`src/rtl/resamp_pkg.sv`:
```
`default_nettype none
// ============================================================================
// Module   : resamp_pkg
// Brief    : Mode encodings and width helper shared by the resample/gain path.
// Revision : 1.0 - initial release
// ============================================================================
package resamp_pkg;

   typedef enum logic [1:0] {
      MODE_BYPASS = 2'b00,
      MODE_RESAMP = 2'b01,
      MODE_MUTE   = 2'b10,
      MODE_RSVD   = 2'b11
   } mode_e;

   // Occupancy needs one extra bit so that "full" is representable.
   function automatic int level_width(input int depth);
      return $clog2(depth) + 1;
   endfunction

endpackage
`default_nettype wire

```
`src/rtl/resamp_fifo.sv`:
```
`default_nettype none
// ============================================================================
// Module   : resamp_fifo
// Brief    : Synchronous FIFO with clear, registered read data and level.
// Revision : 1.0 - initial release
// ============================================================================
module resamp_fifo
   import resamp_pkg::*;
#(
   parameter int WIDTH = 14,
   parameter int DEPTH = 16
) (
   input  logic                            clk,
   input  logic                            rst,
   input  logic                            i_clr,
   input  logic                            i_wr_en,
   input  logic [WIDTH-1:0]                i_wr_data,
   input  logic                            i_rd_en,
   output logic [WIDTH-1:0]                o_rd_data,
   output logic                            o_full,
   output logic                            o_empty,
   output logic [level_width(DEPTH)-1:0]   o_level
);

   localparam int c_aw = $clog2(DEPTH);
   localparam int c_lw = level_width(DEPTH);

   logic [WIDTH-1:0] r_mem [DEPTH];
   logic [c_aw-1:0]  r_wr_ptr;
   logic [c_aw-1:0]  r_rd_ptr;
   logic [c_lw-1:0]  r_level;
   logic [WIDTH-1:0] r_rd_data;
   logic             w_rd_ok;
   logic             w_wr_ok;

   assign o_full    = (r_level == c_lw'(DEPTH));
   assign o_empty   = (r_level == '0);
   assign o_level   = r_level;
   assign o_rd_data = r_rd_data;

   // A pop frees a slot in the same cycle, so a full FIFO still accepts
   // a write that coincides with a read.
   assign w_rd_ok = i_rd_en && !o_empty;
   assign w_wr_ok = i_wr_en && (!o_full || w_rd_ok);

   always_ff @(posedge clk) begin
      if (!rst && !i_clr && w_wr_ok) begin
         r_mem[r_wr_ptr] <= i_wr_data;
      end
   end

   always_ff @(posedge clk) begin
      if (rst) begin
         r_wr_ptr  <= '0;
         r_rd_ptr  <= '0;
         r_level   <= '0;
         r_rd_data <= '0;
      end else if (i_clr) begin
         r_wr_ptr  <= '0;
         r_rd_ptr  <= '0;
         r_level   <= '0;
      end else begin
         if (w_wr_ok) begin
            r_wr_ptr <= r_wr_ptr + 1'b1;
         end
         if (w_rd_ok) begin
            r_rd_ptr  <= r_rd_ptr + 1'b1;
            r_rd_data <= r_mem[r_rd_ptr];
         end
         case ({w_wr_ok, w_rd_ok})
            2'b10:   r_level <= r_level + 1'b1;
            2'b01:   r_level <= r_level - 1'b1;
            default: r_level <= r_level;
         endcase
      end
   end

endmodule
`default_nettype wire

```
`src/rtl/resamp_gain_path.sv`:
```
`default_nettype none
// ============================================================================
// Module   : resamp_gain_path
// Brief    : ADC->DAC path with block-average decimation, shift gain, FIFO
//            and sample-hold interpolation; bypass and mute modes.
// Revision : 1.0 - initial release
// ============================================================================
module resamp_gain_path
   import resamp_pkg::*;
#(
   parameter int DATA_WIDTH  = 14,
   parameter int SAMPLE_RATE = 2,
   parameter int GAIN_SHIFT  = 1,
   parameter int FIFO_DEPTH  = 16
) (
   input  logic                                  clk,
   input  logic                                  rst_in,
   input  logic                                  in_valid,
   input  logic signed [DATA_WIDTH-1:0]          in_data,
   input  logic [1:0]                            mode,
   input  logic                                  out_en,
   output logic signed [DATA_WIDTH-1:0]          out_data,
   output logic [level_width(FIFO_DEPTH)-1:0]    fifo_level,
   output logic [15:0]                           ovf_cnt,
   output logic                                  udf_flag
);

   localparam int c_acc_w = DATA_WIDTH + SAMPLE_RATE;
   localparam int c_cnt_w = (SAMPLE_RATE > 0) ? SAMPLE_RATE : 1;
   localparam logic [c_cnt_w-1:0] c_last = c_cnt_w'((1 << SAMPLE_RATE) - 1);

   logic [1:0]                   r_mode_q;
   logic signed [c_acc_w-1:0]    r_acc;
   logic [c_cnt_w-1:0]           r_phase;
   logic [c_cnt_w-1:0]           r_hold;
   logic                         r_wr_en;
   logic signed [DATA_WIDTH-1:0] r_wr_data;
   logic [15:0]                  r_ovf_cnt;
   logic                         r_udf;

   logic                         w_clr;
   logic                         w_mute;
   logic                         w_bypass;
   logic                         w_resamp;
   logic                         w_take;
   logic                         w_done;
   logic signed [c_acc_w-1:0]    w_sum;
   logic signed [DATA_WIDTH-1:0] w_avg;
   logic signed [DATA_WIDTH-1:0] w_word;
   logic                         w_pop_req;
   logic                         w_hold_adv;
   logic                         w_wr_drop;
   logic                         w_fifo_full;
   logic                         w_fifo_empty;
   logic signed [DATA_WIDTH-1:0] w_fifo_rd_data;

   assign w_clr    = (mode != r_mode_q);
   assign w_mute   = mode[1];
   assign w_bypass = (mode == MODE_BYPASS);
   assign w_resamp = (mode == MODE_RESAMP);

   assign w_take = in_valid && !w_mute;
   assign w_done = w_bypass || (r_phase == c_last);
   assign w_sum  = r_acc + c_acc_w'(in_data);
   assign w_avg  = w_bypass ? in_data : $signed(DATA_WIDTH'(w_sum >>> SAMPLE_RATE));
   assign w_word = w_avg >>> GAIN_SHIFT;

   // Bypass pops on every strobe; resample pops only at the start of a hold.
   assign w_pop_req  = out_en && !w_clr && (w_bypass || (w_resamp && (r_hold == '0)));
   assign w_hold_adv = out_en && w_resamp && ((r_hold != '0) || !w_fifo_empty);
   assign w_wr_drop  = r_wr_en && !w_clr && w_fifo_full && !(w_pop_req && !w_fifo_empty);

   always_ff @(posedge clk) begin
      if (!rst_in) begin
         r_mode_q  <= mode;
         r_acc     <= '0;
         r_phase   <= '0;
         r_hold    <= '0;
         r_wr_en   <= 1'b0;
         r_wr_data <= '0;
         r_ovf_cnt <= '0;
         r_udf     <= 1'b0;
      end else begin
         r_mode_q <= mode;
         r_wr_en  <= 1'b0;
         if (w_clr) begin
            r_acc   <= '0;
            r_phase <= '0;
            r_hold  <= '0;
         end else begin
            if (w_take) begin
               if (w_done) begin
                  r_acc     <= '0;
                  r_phase   <= '0;
                  r_wr_en   <= 1'b1;
                  r_wr_data <= w_word;
               end else begin
                  r_acc   <= w_sum;
                  r_phase <= r_phase + 1'b1;
               end
            end
            if (w_hold_adv) begin
               r_hold <= (r_hold == c_last) ? '0 : r_hold + 1'b1;
            end
            if (w_wr_drop && (r_ovf_cnt != 16'hFFFF)) begin
               r_ovf_cnt <= r_ovf_cnt + 1'b1;
            end
            if (w_pop_req && w_fifo_empty) begin
               r_udf <= 1'b1;
            end
         end
      end
   end

   resamp_fifo #(
      .WIDTH (DATA_WIDTH),
      .DEPTH (FIFO_DEPTH)
   ) u_fifo (
      .clk       (clk),
      .rst       (!rst_in),
      .i_clr     (w_clr),
      .i_wr_en   (r_wr_en),
      .i_wr_data (r_wr_data),
      .i_rd_en   (w_pop_req),
      .o_rd_data (w_fifo_rd_data),
      .o_full    (w_fifo_full),
      .o_empty   (w_fifo_empty),
      .o_level   (fifo_level)
   );

   assign out_data = w_mute ? '0 : w_fifo_rd_data;
   assign ovf_cnt  = r_ovf_cnt;
   assign udf_flag = r_udf;

endmodule
`default_nettype wire

```
`config.mk`:
```
export PLATFORM = asap7
export DESIGN_NAME = resamp_gain_path
export DESIGN_NICKNAME = d
export VERILOG_FILES = /design/src/rtl/resamp_pkg.sv /design/src/rtl/resamp_fifo.sv /design/src/rtl/resamp_gain_path.sv
export SDC_FILE = /design/constraint.sdc
export NUM_CORES = 1
export LEC_CHECK = 0
export BUFFER_PORTS_ARGS = -buffer_cell BUFx2_ASAP7_75t_R
export CORE_ASPECT_RATIO = 0.7
export CORE_UTILIZATION = 60
export CORNER = WC
export CTS_BUF_LIST = BUFx4_ASAP7_75t_R
export DETAILED_ROUTE_END_ITERATION = 12
export PLACE_DENSITY = 0.8
export REMOVE_ABC_BUFFERS = 1
export SLEW_MARGIN = 10
export SYNTH_ARGS = -nofsm -noshare
export SYNTH_HDL_FRONTEND = slang
export SYNTH_SLANG_ARGS = --single-unit
```
`constraint.sdc`:
```
# times in ps, capacitances in fF
create_clock -name clk -period 1620 [get_ports clk]
set_input_delay 162 -clock clk [delete_from_list [all_inputs] [get_ports clk]]
set_output_delay 162 -clock clk [all_outputs]
set_load 5 [all_outputs]
```
-- Yosys cells after proc, flatten, opt, wreduce, memory -nomap -nowiden
Memory sizes are Yosys's and may differ from the RTL's. A register that Yosys moved wholly into a read port is not among the register bits.
Cells that the tools add are included.
- flip-flop bits (word level): 66
- memory bits (writable): 224
- output and inout bits: 36
- word-level logic and storage cells: 76
- memories kept: 1
- $add $sub $neg: 8
- eq/ne operators: 8
- muxes and demuxes: 9
- bitwise logic cells: 3
- reductions and logical operators: 36
- memories (name ; words ; width ; read ports ; clocked after Yosys merged registers in ; write ports ; line ; text):
    u_fifo.r_mem ; 16 ; 14 ; 1 ; 1 ; 1 ; resamp_fifo.sv:28 ; logic [WIDTH-1:0] r_mem [DEPTH];
- operators with widths (cell ; count):
    $mux 14 ; 2
    $add 16x1->16 const B ; 1
    $add 16x14->16 ; 1
    $mux 16 ; 1
    $ne 16x16->1 const B ; 1
    $logic_and 1x1->1 ; 15
    $pmux 5 s2 ; 1
    $add 4x1->4 const B ; 2
    $eq 2x2->1 const B ; 3
    $logic_not 1->1 ; 6
    $reduce_and 2->1 ; 3
    $add 5x1->5 const B ; 1
    $eq 5x5->1 const B ; 1
    $logic_not 5->1 ; 1
    $sub 5x1->5 const B ; 1
    $add 2x1->2 const B ; 2
    $eq 2x1->1 const B ; 2
    $logic_not 2->1 ; 2
    $logic_or 1x1->1 ; 4
    $mux 2 ; 2
    $reduce_bool 2->1 ; 2
    $mux 1 ; 3
    $not 1->1 ; 3
    $reduce_and 3->1 ; 1
    other kinds (3) ; 3

-- Longest topological paths before layout
Gate-level depths: netlist (run 1).
- depth in word-level cells: 10
- gate-level depth with buffers: 13
- gate-level depth less buffers: 12

-- By module
From an unflattened synthesis (run 1), not the netlist that was laid out.
- cells, all modules: 1730
- area total of the unflattened synthesis: 222.724 sq um
- modules (own cells, without submodules) (module ; times used ; cells an instance ; area each (sq um)):
    resamp_fifo ; 1 ; 1299 ; 170.484
    resamp_gain_path ; 1 ; 431 ; 52.240

-- Worst setup path after synthesis (run 1)
No wires, ideal clock.
- kind: input port to flip-flop
- start point: input mode[1]
- end point: register u_fifo.r_level[3], in the netlist u_fifo.o_level[3]
- setup time: 8.7 ps
- data arrival time: 678.5 ps
- data required time: 1611.3 ps
- path slack: 932.9 ps
- stages: 13
- path buffers: 1
- path through: BUFx6f > XOR2x2 > AND2x2 > AND3x1 > AND2x2 > FAx1 > INVx1 > FAx1 > INVx1 > AND3x1 > AO21x1 > XNOR2x2 > AND2x2
- cells in the longest elaborated chain, start to end: 9
- elaborated cells on any way between the ends: 16
- classes of those cells: 4 x eq/ne; 1 x mux; 11 x reduce/logical
- ends and longest elaborated chain (element ; line ; text):
    from (decl) ; resamp_gain_path.sv:20 ; input logic [1:0] mode,
    $ne 2x2->1 or $eq 2x1->1 (tied branches) ; resamp_gain_path.sv:57, resamp_gain_path.sv:60 ;
    $logic_not 1->1 or $logic_and 1x1->1 (tied branches) ; resamp_gain_path.sv:69 ; assign w_pop_req = out_en && !w_clr && (w_bypass || (w_resamp && (r_hold == '0)));
    $logic_and 1x1->1 or $logic_or 1x1->1 (tied branches) ; resamp_gain_path.sv:69 ;
    $logic_and 1x1->1 ; resamp_gain_path.sv:69 ;
    $logic_and 1x1->1 ; resamp_fifo.sv:43 ; assign w_rd_ok = i_rd_en && !o_empty;
    $logic_or 1x1->1 ; resamp_fifo.sv:44 ; assign w_wr_ok = i_wr_en && (!o_full || w_rd_ok);
    $logic_and 1x1->1 ; resamp_fifo.sv:44 ;
    $eq 2x1->1 or $eq 2x2->1 (tied branches) ; resamp_fifo.sv:70 ; case ({w_wr_ok, w_rd_ok})
    $pmux 5 s2 or $reduce_bool 2->1 (tied branches) ; n/a ;
    to (signal assigned) ; resamp_fifo.sv:71 ; 2'b10: r_level <= r_level + 1'b1;
    to (signal assigned) ; resamp_fifo.sv:72 ; 2'b01: r_level <= r_level - 1'b1;
    to (signal assigned) ; resamp_fifo.sv:73 ; default: r_level <= r_level;
    to (decl) ; resamp_fifo.sv:31 ; logic [c_lw-1:0] r_level;
Several ways; a longest one is shown, not always the timed one.
A chain may end at the register's enable or synchronous reset.

==> key figures, run 1 <==
CTS
  – Cts repair resizes: 0
  – Clock Tree Buf Depth: 3
  – Root Buffer: BUFx4
  – CTS HTree Levels: 2
  – Worst-Skew Late Latency: 146 ps
  – TritonCTS Buffers: 47
  – Hold buffers post-CTS: 0
  – TritonCTS clock tree: done
  – Clock slew at reported path FFs: 28 ps
  – Sinks on Clock Net: 287
  – Setup bufs post-CTS: 0

Detailed routing
  – Iteration count of the initial detailed-routing pass: 4
  – WL M3: 1940 microns
  – Drt via density: 8.08
  – Routed wl M4: 591 microns
  – Routed WL: 4370 microns
  – DRT antenna net count: 0
  – First DRT Iteration DRCs: 397
  – M2 WL: 1750 microns
  – DR WL/cell: 2.38 microns
  – DRC violations left: 0
  – DR vias: 14800

Yosys
  – Most used DFF post-synth: DFFHQNx1
  – Synthesized netlist cell count: 1724
  – Synth Register Bits: 287
  – Mean Syn Cell Area: 0.124 sq um
  – Post-synth top cells: DFFHQNx1, NAND2x1, INVx1
  – Sequential share of the synthesized area: 39.1%
  – Cell with the most instances after synthesis: DFFHQNx1
  – Top post-synthesis cells by area: DFFHQNx1, NAND2x1, OA211x2
  – Synth Cell Area: 214 sq um
  – Area share of the largest cell type after synthesis: 39.1%
  – Area leader, netlist: DFFHQNx1
  – Yosys cell types: 40
  – Ys Warns: 1
  – Post-synth ARST share: 0%

Timing
  – Fin crit period: 825 ps
  – Final setup viols: 0
  – Slew headroom: 13.5%
  – Final Hold Fails: 0
  – Final Cycle Share: 50.9%
  – Slew Limit Fails: 0
  – Max Fclk: 1210 MHz
  – Slew @ Worst Pin: 277 ps
  – Setup_tns: 0 ps
  – Clock skew: 13.4 ps
  – RSZ-0062 raised after global routing: false
  – Final WS setup: 795 ps
  – Hold_ws: 35.4 ps

Power
  – Leakage power: 3010 nW
  – Maximum VDD drop: 0.422 mV
  – Pwr per Cell Area: 1410 mW/mm^2

Floorplanning
  – Die Y: 17.8 microns
  – Core Rows: 58
  – Die width: 24.6 microns
  – Core Area: 353 sq um
  – Die Footprint: 438 sq um
  – I/O pin count: 56
  – Initial Utilization: 60.8%

Place
  – Routability cong.: 0.565
  – HPWL after DPL: 2880 microns
  – Post-place setup slack: 684 ps
  – Number of port buffers: 55
  – Post-DP Area: 212 sq um

Setup path
  – Slowest-stage cell, CP: DFFHQNx3
  – Cells traversed along the worst timing path: BUFx5 > BUFx6f > NAND2x1 > OA211x2 > OR3x1 > OA211x2 > OR3x1 > OA211x2
  – WP data required: 1751 ps
  – Slowest stage delay, CP: 194 ps
  – CP bufs+invs: 2
  – Crit path kind: reg2reg
  – Critical path launch point type: flip-flop
  – Top cell family by delay on the critical path: buffers and inverters
  – Crit path DAT: 956 ps
  – Crit-path max FO: 86
  – CP dominant cell by count: OA211x2
  – Worst Setup End Kind: flip-flop

Final layout
  – Final Cell Area: 219 sq um
  – Nets: 1712
  – Fraction of layout cells with a size suffix above 1: 31.8%
  – Synthesis-to-finish area growth: 2.36%
  – Antenna diode count: 0

GRT
  – Gr ovfl total: 0
  – First-pass GRT wire length: 6800 microns
  – Largest net degree at the start of global routing: 87
  – Number of global-route vias before repair: 13400
  – GRT Util Overall: 11.8%

Min path
  – Hold/Removal Path Class: in2reg

Job
  – Max cap viols: 0

Outcome
  – Status: complete, no violations
[cell families after synthesis]
kind of cell	count (synthesis)	synth area share, %
fa+ha+maj	10	0.715
xor+xnor	42	3.14
buf+inv	355	9.64
flops	287	39.1
simple gates	568	23.6
compound gates	462	23.8
[flip-flops by register name (all words and copies together), names as in the netlist]
| signal | cells |
|---|---|
| u_fifo.r_mem | 208 |
| ovf_cnt | 16 |
| r_acc | 16 |
| r_wr_data | 13 |
| u_fifo.o_rd_data | 13 |
| u_fifo.o_level | 5 |
| u_fifo.r_rd_ptr | 4 |
| u_fifo.r_wr_ptr | 4 |
| r_hold | 2 |
| r_mode_q | 2 |
| r_phase | 2 |
| r_wr_en | 1 |
| udf_flag | 1 |
[worst register-to-register path: stages, from the launching register on]
cell and delay, ps:
DFFHQNx3 194, BUFx5 147, BUFx6f 116, NAND2x1 82, OA211x2 64, OR3x1 51, OA211x2 58, OR3x1 46
OA211x2 54
[layout by cell type (no fill, tap or decap), types with 4 or more instances in the layout]
cell type	count
DFFHQNx1	285
NAND2x1	230
INVx1	186
AND3x1	146
OA211x2	144
OA21x2	128
AOI21x1	99
OR3x1	76
BUFx4	74
BUFx2	74
AO21x1	57
AND2x2	49
XNOR2x2	34
NOR2x1	33
INVx2	9
OAI21x1	8
XOR2x2	8
OR4x1	7
MAJx2	7
OAI22x1	6
AND4x1	6
OR2x2	6
AO32x1	6
AO22x1	5
OR5x1	4
AO221x1	4
[through the flow]
step / std cells / utilization (%) / total power [mW]
2_1_floorplan: 1562 / - / 0.189
3_3_place_gp: 1756 / 60.0 / 0.193
3_5_place_dp: 1756 / 60.0 / 0.193
4_1_cts: 1834 / 62.2 / 0.309
5_1_grt: 1834 / 62.2 / 0.316
6_report: 1834 / 62.2 / 0.309
[layout make-up]
cell class                      count  area (sq um)
Clock buffer                       74          7.55
Multi-Input combinational cell   1082           110
Tap cell                          116          3.38
Fill cell                        1849           133
Clock inverter                      4         0.233
Sequential cell                   287          83.7
Inverter                          193          8.62
Timing Repair Buffer               78          5.86
[power by group]
group	internal [mW]	switching [mW]	leakage, nW
Sequential	0.167	0.00137	854
Combinational	0.00774	0.00789	2030
Clock	0.0637	0.0583	125
[path summary, 6_finish.rpt]
kind	from	endpoint	slack [ps]	cells after the start
hold / removal	mode[0]	r_mode_q[0]	35	1
setup reg to reg	u_fifo.r_rd_ptr[0]	u_fifo.o_rd_data[10]	795	8
setup / recovery	u_fifo.r_rd_ptr[0]	u_fifo.o_rd_data[10]	795	8
hold reg to reg	u_fifo.r_mem[15][9]	u_fifo.r_mem[15][9]	78	1
[layer usage]
| metal | vias up | track usage [%] | part of all wire [%] |
|---|---|---|---|
| M1 | 5696 | - | - |
| M6 | 0 | 0 | 0 |
| M7 | - | 0 | 0 |
| M5 | 0 | 2.03 | 1.9 |
| M4 | 103 | 3.08 | 14 |
| M3 | 1025 | 21.8 | 44 |
| M2 | 7997 | 31.1 | 40 |
Power figures use the tool's default switching activity.
==> run 2: changes to the inputs <==
==> constraint.sdc (replaced) <==
# times in ps, capacitances in fF
create_clock -name clk -period 768 [get_ports clk]
set_input_delay 76.8 -clock clk [delete_from_list [all_inputs] [get_ports clk]]
set_output_delay 76.8 -clock clk [all_outputs]
set_load 5 [all_outputs]
==> key figures, run 2 (synthesized netlist as in run 1, its figures left out) <==
Outcome
  – Status: complete, no violations (unchanged)

Setup path
  – Slowest-stage cell, CP: BUFx3 (was DFFHQNx3)
  – CP bufs+invs: 1 (was 2)
  – Slowest stage delay, CP: 99 ps (was 194 ps)
  – Top cell family by delay on the critical path: simple AND/OR/NAND/NOR gates (was buffers and inverters)
  – CP dominant cell by count: AND2x2 (was OA211x2)
  – Crit-path max FO: 32 (was 86)
  – Critical path launch point type: flip-flop (unchanged)
  – Cells traversed along the worst timing path: AND2x2 > OA211x2 > AO21x1 > AND2x2 > AND3x1 > AND2x2 > BUFx3 > AND3x1 > AOI21x1 (was BUFx5 > BUFx6f > NAND2x1 > OA211x2 > OR3x1 > OA211x2 > OR3x1 > OA211x2)
  – Crit path DAT: 759 ps (was 956 ps)
  – Worst Setup End Kind: flip-flop (unchanged)
  – WP data required: 896 ps (was 1751 ps)
  – Crit path kind: reg2reg (unchanged)

Detailed routing
  – First DRT Iteration DRCs: 357 (was 397)
  – DR vias: 15200 (was 14800)
  – M2 WL: 1810 microns (was 1750 microns)
  – WL M3: 1990 microns (was 1940 microns)
  – Routed wl M4: 628 microns (was 591 microns)
  – DRT antenna net count: 0 (unchanged)
  – Routed WL: 4540 microns (was 4370 microns)
  – Iteration count of the initial detailed-routing pass: 6 (was 4)
  – DR WL/cell: 2.45 microns (was 2.38 microns)
  – Drt via density: 8.18 (was 8.08)
  – DRC violations left: 0 (unchanged)

Timing
  – Slew @ Worst Pin: 279 ps (was 277 ps)
  – RSZ-0062 raised after global routing: false (unchanged)
  – Hold_ws: 6.79 ps (was 35.4 ps)
  – Slew headroom: 13.0% (was 13.5%)
  – Slew Limit Fails: 0 (unchanged)
  – Final setup viols: 0 (unchanged)
  – Final Hold Fails: 0 (unchanged)
  – Final Cycle Share: 82.1% (was 50.9%)
  – Final WS setup: 138 ps (was 795 ps)
  – Clock skew: 11.6 ps (was 13.4 ps)
  – Max Fclk: 1590 MHz (was 1210 MHz)
  – Fin crit period: 630 ps (was 825 ps)

Final layout
  – Nets: 1723 (was 1712)
  – Most common cell after layout, fill and taps aside: DFFHQNx1 (unchanged)
  – Top reg by flops: u_fifo.r_mem (unchanged)
  – Commonest non-fill, non-tap cells in the layout: DFFHQNx1, NAND2x1, INVx1 (unchanged)
  – Final Util: 62.6% (was 62.2%)
  – Max reg flops: 208 (unchanged)
  – Antenna diode count: 0 (unchanged)
  – Fraction of layout cells with a size suffix above 1: 32.5% (was 31.8%)
  – Synthesis-to-finish area growth: 2.99% (was 2.36%)

GRT
  – First-pass GRT wire length: 6980 microns (was 6800 microns)
  – Largest net degree at the start of global routing: 75 (was 87)
  – GRT Util Overall: 12.2% (was 11.8%)
  – Gr ovfl total: 0 (unchanged)
  – Number of global-route vias before repair: 13400 (about the same)

Power
  – Reg power frac: 54.3% (was 54.7%)
  – Psw: 146 uW (was 67.5 uW)
  – Clk pwr share: 40.3% (was 39.5%)
  – Sw Ratio: 22.3% (was 21.9%)
  – Gate power share: 5.3% (was 5.7%)
  – Maximum VDD drop: 0.987 mV (was 0.422 mV)
  – Pwr per Cell Area: 2970 mW/mm^2 (was 1410 mW/mm^2)
  – Leakage power: 3040 nW (was 3010 nW)
  – Internal cell power: 506 uW (was 238 uW)
  – Final Total Pwr: 655 uW (was 309 uW)

Place
  – Number of port buffers: 55 (unchanged)
  – Post-place setup slack: 122 ps (was 684 ps)
  – Routability cong.: 0.584 (was 0.565)
  – HPWL after DPL: 3030 microns (was 2880 microns)

CTS
  – Clock Tree Buf Depth: 3 (unchanged)
  – Cts repair resizes: 0 (unchanged)
  – TritonCTS clock tree: done (unchanged)
  – Worst-Skew Late Latency: 147 ps (was 146 ps)
  – Root Buffer: BUFx4 (unchanged)
  – Clock slew at reported path FFs: 29 ps (was 28 ps)
  – TritonCTS Buffers: 47 (unchanged)
  – Sinks on Clock Net: 287 (unchanged)
  – CTS HTree Levels: 2 (unchanged)

Floorplanning
  – Die Footprint: 438 sq um (unchanged)
  – Core Rows: 58 (unchanged)
  – Die Y: 17.8 microns (unchanged)
  – Die width: 24.6 microns (unchanged)
  – Core Area: 353 sq um (unchanged)
  – Initial Utilization: 60.8% (unchanged)
  – I/O pin count: 56 (unchanged)

Job
  – Max cap viols: 0 (unchanged)

Min path
  – Hold/Removal Path Class: in2reg (unchanged)
[run 2: cell types whose count changed in the layout (fill, tap and decap cells not counted), sizes merged]
cell | before | now
BUF | 152 | 164
INV | 197 | 203
[run 2: power by group through the flow]
stage | registers [mW] | logic (mW) | clock network (mW)
after floorplan | 0.368 | 0.0267 | 0
after global placement | 0.369 | 0.0341 | 0
after detailed placement | 0.369 | 0.0344 | 0
after CTS | 0.356 | 0.0348 | 0.264
after global routing | 0.356 | 0.0366 | 0.277
final | 0.356 | 0.0350 | 0.264
[run 2: area by class of cell]
type	instances	area, sq um
fill	1771	132
multi-input combinational	1082	110
sequential	287	83.7
inverter	193	8.62
clock buffer	75	7.65
timing repair buffer	89	6.77
tap	116	3.38
clock inverter	10	0.583
[run 2: repair_timing]
action / CTS / global route
hold buffers: 4 / 2
setup buffers: 0 / 0
endpoints found under the hold margin: 2 / 2
[run 2: through the flow]
step / TNS, ps / cell area (sq um) / instances
3_3_place_gp: 0 / 212 / 1761
5_1_grt: 0 / 221 / 1852
2_1_floorplan: -10907 / 202 / 1562
3_5_place_dp: 0 / 212 / 1761
4_1_cts: 0 / 221 / 1850
6_report: 0 / 221 / 1852
[run 2: path summary, 6_finish.rpt]
kind                       start                  end  slack (ps)  cells past startpoint
max                    r_hold[0]  u_fifo.r_mem[3][10]         138                      9
min reg2reg  u_fifo.r_mem[11][8]  u_fifo.r_mem[11][8]          78                      1
max reg2reg            r_hold[0]  u_fifo.r_mem[3][10]         138                      9
min                      mode[1]          r_mode_q[1]           7                      2
[run 2: layer usage]
metal	global-route usage (%)	vias to the layer above	part of all wire [%]
M1	-	5725	-
M2	32.4	8158	40
M3	22.1	1131	44
M4	3.07	135	14
M5	2.36	2	2.5
M6	0	0	0.044
M7	0	-	0
[run 2: worst reg2reg max path, stage by stage, from the launching register on]
cell and delay (ps):
DFFHQNx1 99, AND2x2 42, OA211x2 52, AO21x1 43, AND2x2 40, AND3x1 49, AND2x2 95, BUFx3 105
AND3x1 72, AOI21x1 17
==> run 3: changes to the inputs <==
--- a/config.mk
+++ b/config.mk
@@ -7,7 +7,7 @@
 export LEC_CHECK = 0
 export BUFFER_PORTS_ARGS = -buffer_cell BUFx2_ASAP7_75t_R
 export CORE_ASPECT_RATIO = 0.7
-export CORE_UTILIZATION = 60
+export CORE_UTILIZATION = 58
 export CORNER = WC
 export CTS_BUF_LIST = BUFx4_ASAP7_75t_R
 export DETAILED_ROUTE_END_ITERATION = 12
==> constraint.sdc (replaced) <==
# times in ps, capacitances in fF
create_clock -name clk -period 571 [get_ports clk]
set_input_delay 57.1 -clock clk [delete_from_list [all_inputs] [get_ports clk]]
set_output_delay 57.1 -clock clk [all_outputs]
set_load 5 [all_outputs]
==> key figures, run 3 (synthesized netlist as in run 1, its figures left out) <==
Job
  – Max cap viols: 0 (unchanged)

Timing
  – Slew headroom: 10.9% (was 13.0%)
  – Final setup viols: 0 (unchanged)
  – Hold_ws: 11.2 ps (was 6.79 ps)
  – Final Hold Fails: 0 (unchanged)
  – Final Cycle Share: 97.1% (was 82.1%)
  – Clock skew: 12.4 ps (was 11.6 ps)
  – Slew Limit Fails: 0 (unchanged)
  – Slew @ Worst Pin: 285 ps (was 279 ps)
  – Max Fclk: 1800 MHz (was 1590 MHz)
  – RSZ-0062 raised after global routing: false (unchanged)
  – Fin crit period: 555 ps (was 630 ps)

Setup path
  – Worst Setup End Kind: flip-flop (unchanged)
  – Crit path kind: reg2reg (unchanged)
  – Cells traversed along the worst timing path: INVx3 > OR5x1 > OR4x1 > AO21x1 > BUFx6f > OR2x4 > BUFx2 > NOR2x1 > XNOR2x2 > AND2x2 (was AND2x2 > OA211x2 > AO21x1 > AND2x2 > AND3x1 > AND2x2 > BUFx3 > AND3x1 > AOI21x1)
  – Crit path DAT: 694 ps (was 759 ps)
  – Reg2Reg Depth: 10 (was 9)
  – Critical path launch point type: flip-flop (unchanged)
  – Crit-path max FO: 7 (was 32)
  – WP data required: 710 ps (was 896 ps)
  – Slowest-stage cell, CP: DFFHQNx1 (was BUFx3)
  – Slowest stage delay, CP: 98 ps (was 99 ps)
  – Worst R2R Setup Slack: 16 ps (was 138 ps)
  – RR Endpoint: ovf_cnt[2] (was u_fifo.r_mem[3][10])
  – RR Startpoint: u_fifo.o_level[3] (was r_hold[0])

Detailed routing
  – Drt via density: 8.04 (was 8.18)
  – Routed WL: 4540 microns (about the same)
  – First DRT Iteration DRCs: 355 (was 357)
  – DR WL/cell: 2.39 microns (was 2.45 microns)
  – M2 WL: 1790 microns (was 1810 microns)
  – DRT antenna net count: 0 (unchanged)
  – DRC violations left: 0 (unchanged)
  – WL M3: 2030 microns (was 1990 microns)
  – Iteration count of the initial detailed-routing pass: 4 (was 6)
  – Routed wl M4: 620 microns (was 628 microns)
  – DR vias: 15300 (was 15200)

Min path
  – Hold path start: in_data[5] (was mode[1])
  – Hold/Removal Path Class: in2reg (unchanged)
  – Hold EP: r_wr_data[4] (was r_mode_q[1])
  – Hold Path Cell Cnt: 3 (was 2)

CTS
  – Clock slew at reported path FFs: 28 ps (was 29 ps)
  – Worst-Skew Late Latency: 145 ps (was 147 ps)
  – Clock Tree Buf Depth: 3 (unchanged)
  – CTS HTree Levels: 2 (unchanged)
  – Sinks on Clock Net: 287 (unchanged)
  – Root Buffer: BUFx4 (unchanged)
  – TritonCTS Buffers: 47 (unchanged)
  – TritonCTS clock tree: done (unchanged)

Floorplanning
  – Core Rows: 59 (was 58)
  – Die Y: 18.1 microns (was 17.8 microns)
  – Die Footprint: 451 sq um (was 438 sq um)
  – I/O pin count: 56 (unchanged)
  – Core Area: 365 sq um (was 353 sq um)
  – Die width: 25.0 microns (was 24.6 microns)
  – Initial Utilization: 58.7% (was 60.8%)

GRT
  – First-pass GRT wire length: 7010 microns (was 6980 microns)
  – Number of global-route vias before repair: 13700 (was 13400)
  – Gr ovfl total: 0 (unchanged)
  – Largest net degree at the start of global routing: 47 (was 75)
  – GRT Util Overall: 12.0% (was 12.2%)

Final layout
  – Final Cell Area: 225 sq um (was 221 sq um)
  – Antenna diode count: 0 (unchanged)
  – Fraction of layout cells with a size suffix above 1: 34.4% (was 32.5%)
  – Nets: 1783 (was 1723)
  – Top reg by flops: u_fifo.r_mem (unchanged)
  – Commonest non-fill, non-tap cells in the layout: DFFHQNx1, NAND2x1, INVx1 (unchanged)
  – Most common cell after layout, fill and taps aside: DFFHQNx1 (unchanged)
  – Synthesis-to-finish area growth: 4.97% (was 2.99%)
  – Max reg flops: 208 (unchanged)

Place
  – Routability cong.: 0.590 (was 0.584)
  – Number of port buffers: 55 (unchanged)
  – HPWL after DPL: 3140 microns (was 3030 microns)
  – Post-DP Area: 217 sq um (was 212 sq um)

Outcome
  – Status: complete, no violations (unchanged)

Power
  – Leakage power: 3160 nW (was 3040 nW)
  – Pwr per Cell Area: 3810 mW/mm^2 (was 2970 mW/mm^2)
  – Maximum VDD drop: 1.46 mV (was 0.987 mV)
  – Final Total Pwr: 856 uW (was 655 uW)
[run 3: changes by cell type in the layout (fill, tap and decap cells not counted), sizes merged]
cell  before  now
INV      203  198
BUF      164  217
[run 3: area by class of cell]
cell class	count	area, sq um
inverters	193	8.62
multi-input cells	1082	110
well taps	118	3.44
flip-flops and latches	287	83.7
repair buffers	149	11.9
clock buffers	68	6.94
clock inverters	5	0.292
fillers	1819	140
[run 3: where the power goes]
part	internal, mW	switching, mW	leakage (nW)
clock network	0.167	0.164	116
registers	0.473	0.00441	854
logic	0.0229	0.0221	2190
total	0.663	0.190	3160
[run 3: worst max-delay path by stage]
stage,start,end,slack (ps),cells past startpoint
after floorplan,u_fifo.r_rd_ptr[0],u_fifo.o_rd_data[10],-991,6
after global routing,u_fifo.o_level[3],ovf_cnt[3],3,10
final,u_fifo.o_level[3],ovf_cnt[2],16,10
after CTS,u_fifo.o_level[2],u_fifo.o_level[3],9,12
after detailed placement,mode[1],u_fifo.o_level[3],2,13
after global placement,mode[1],u_fifo.o_level[3],11,13
[run 3: routing by layer]
metal | up-vias | global-route usage (%) | part of all wire (%)
M1 | 5834 | - | -
M2 | 8280 | 31.4 | 39
M3 | 1063 | 22.6 | 45
M4 | 118 | 2.76 | 14
M5 | 2 | 2.16 | 2.2
M6 | 0 | 0 | 0.066
M7 | - | 0 | 0
[run 3: what timing repair did]
item | 4_1_cts | 5_1_grt
setup buffers | 0 | 3
gates resized for setup | 0 | 0
hold endpoints to repair | 9 | 0
setup endpoints to repair | 0 | 2
hold buffers | 7 | 0
[run 3: stage by stage]
step / instances / setup WS (ps) / setup TNS [ps] / utilization [%]
floorplan: 1562 / -991 / -35535 / -
global placement: 1819 / 10.9 / 0 / 59.5
detailed placement: 1819 / 2.26 / 0 / 59.5
CTS: 1899 / 9.48 / 0 / 61.6
global route: 1902 / 2.88 / 0 / 61.7
finish: 1902 / 16.4 / 0 / 61.7
[run 3: worst max-delay path: cells and delay by family (launching register included)]
| kind | cells | cell delay, ps |
|---|---|---|
| flops | 1 | 98 |
| simple gates | 5 | 262 |
| buf+inv | 3 | 87 |
| compound gates | 1 | 46 |
| xor+xnor | 1 | 57 |
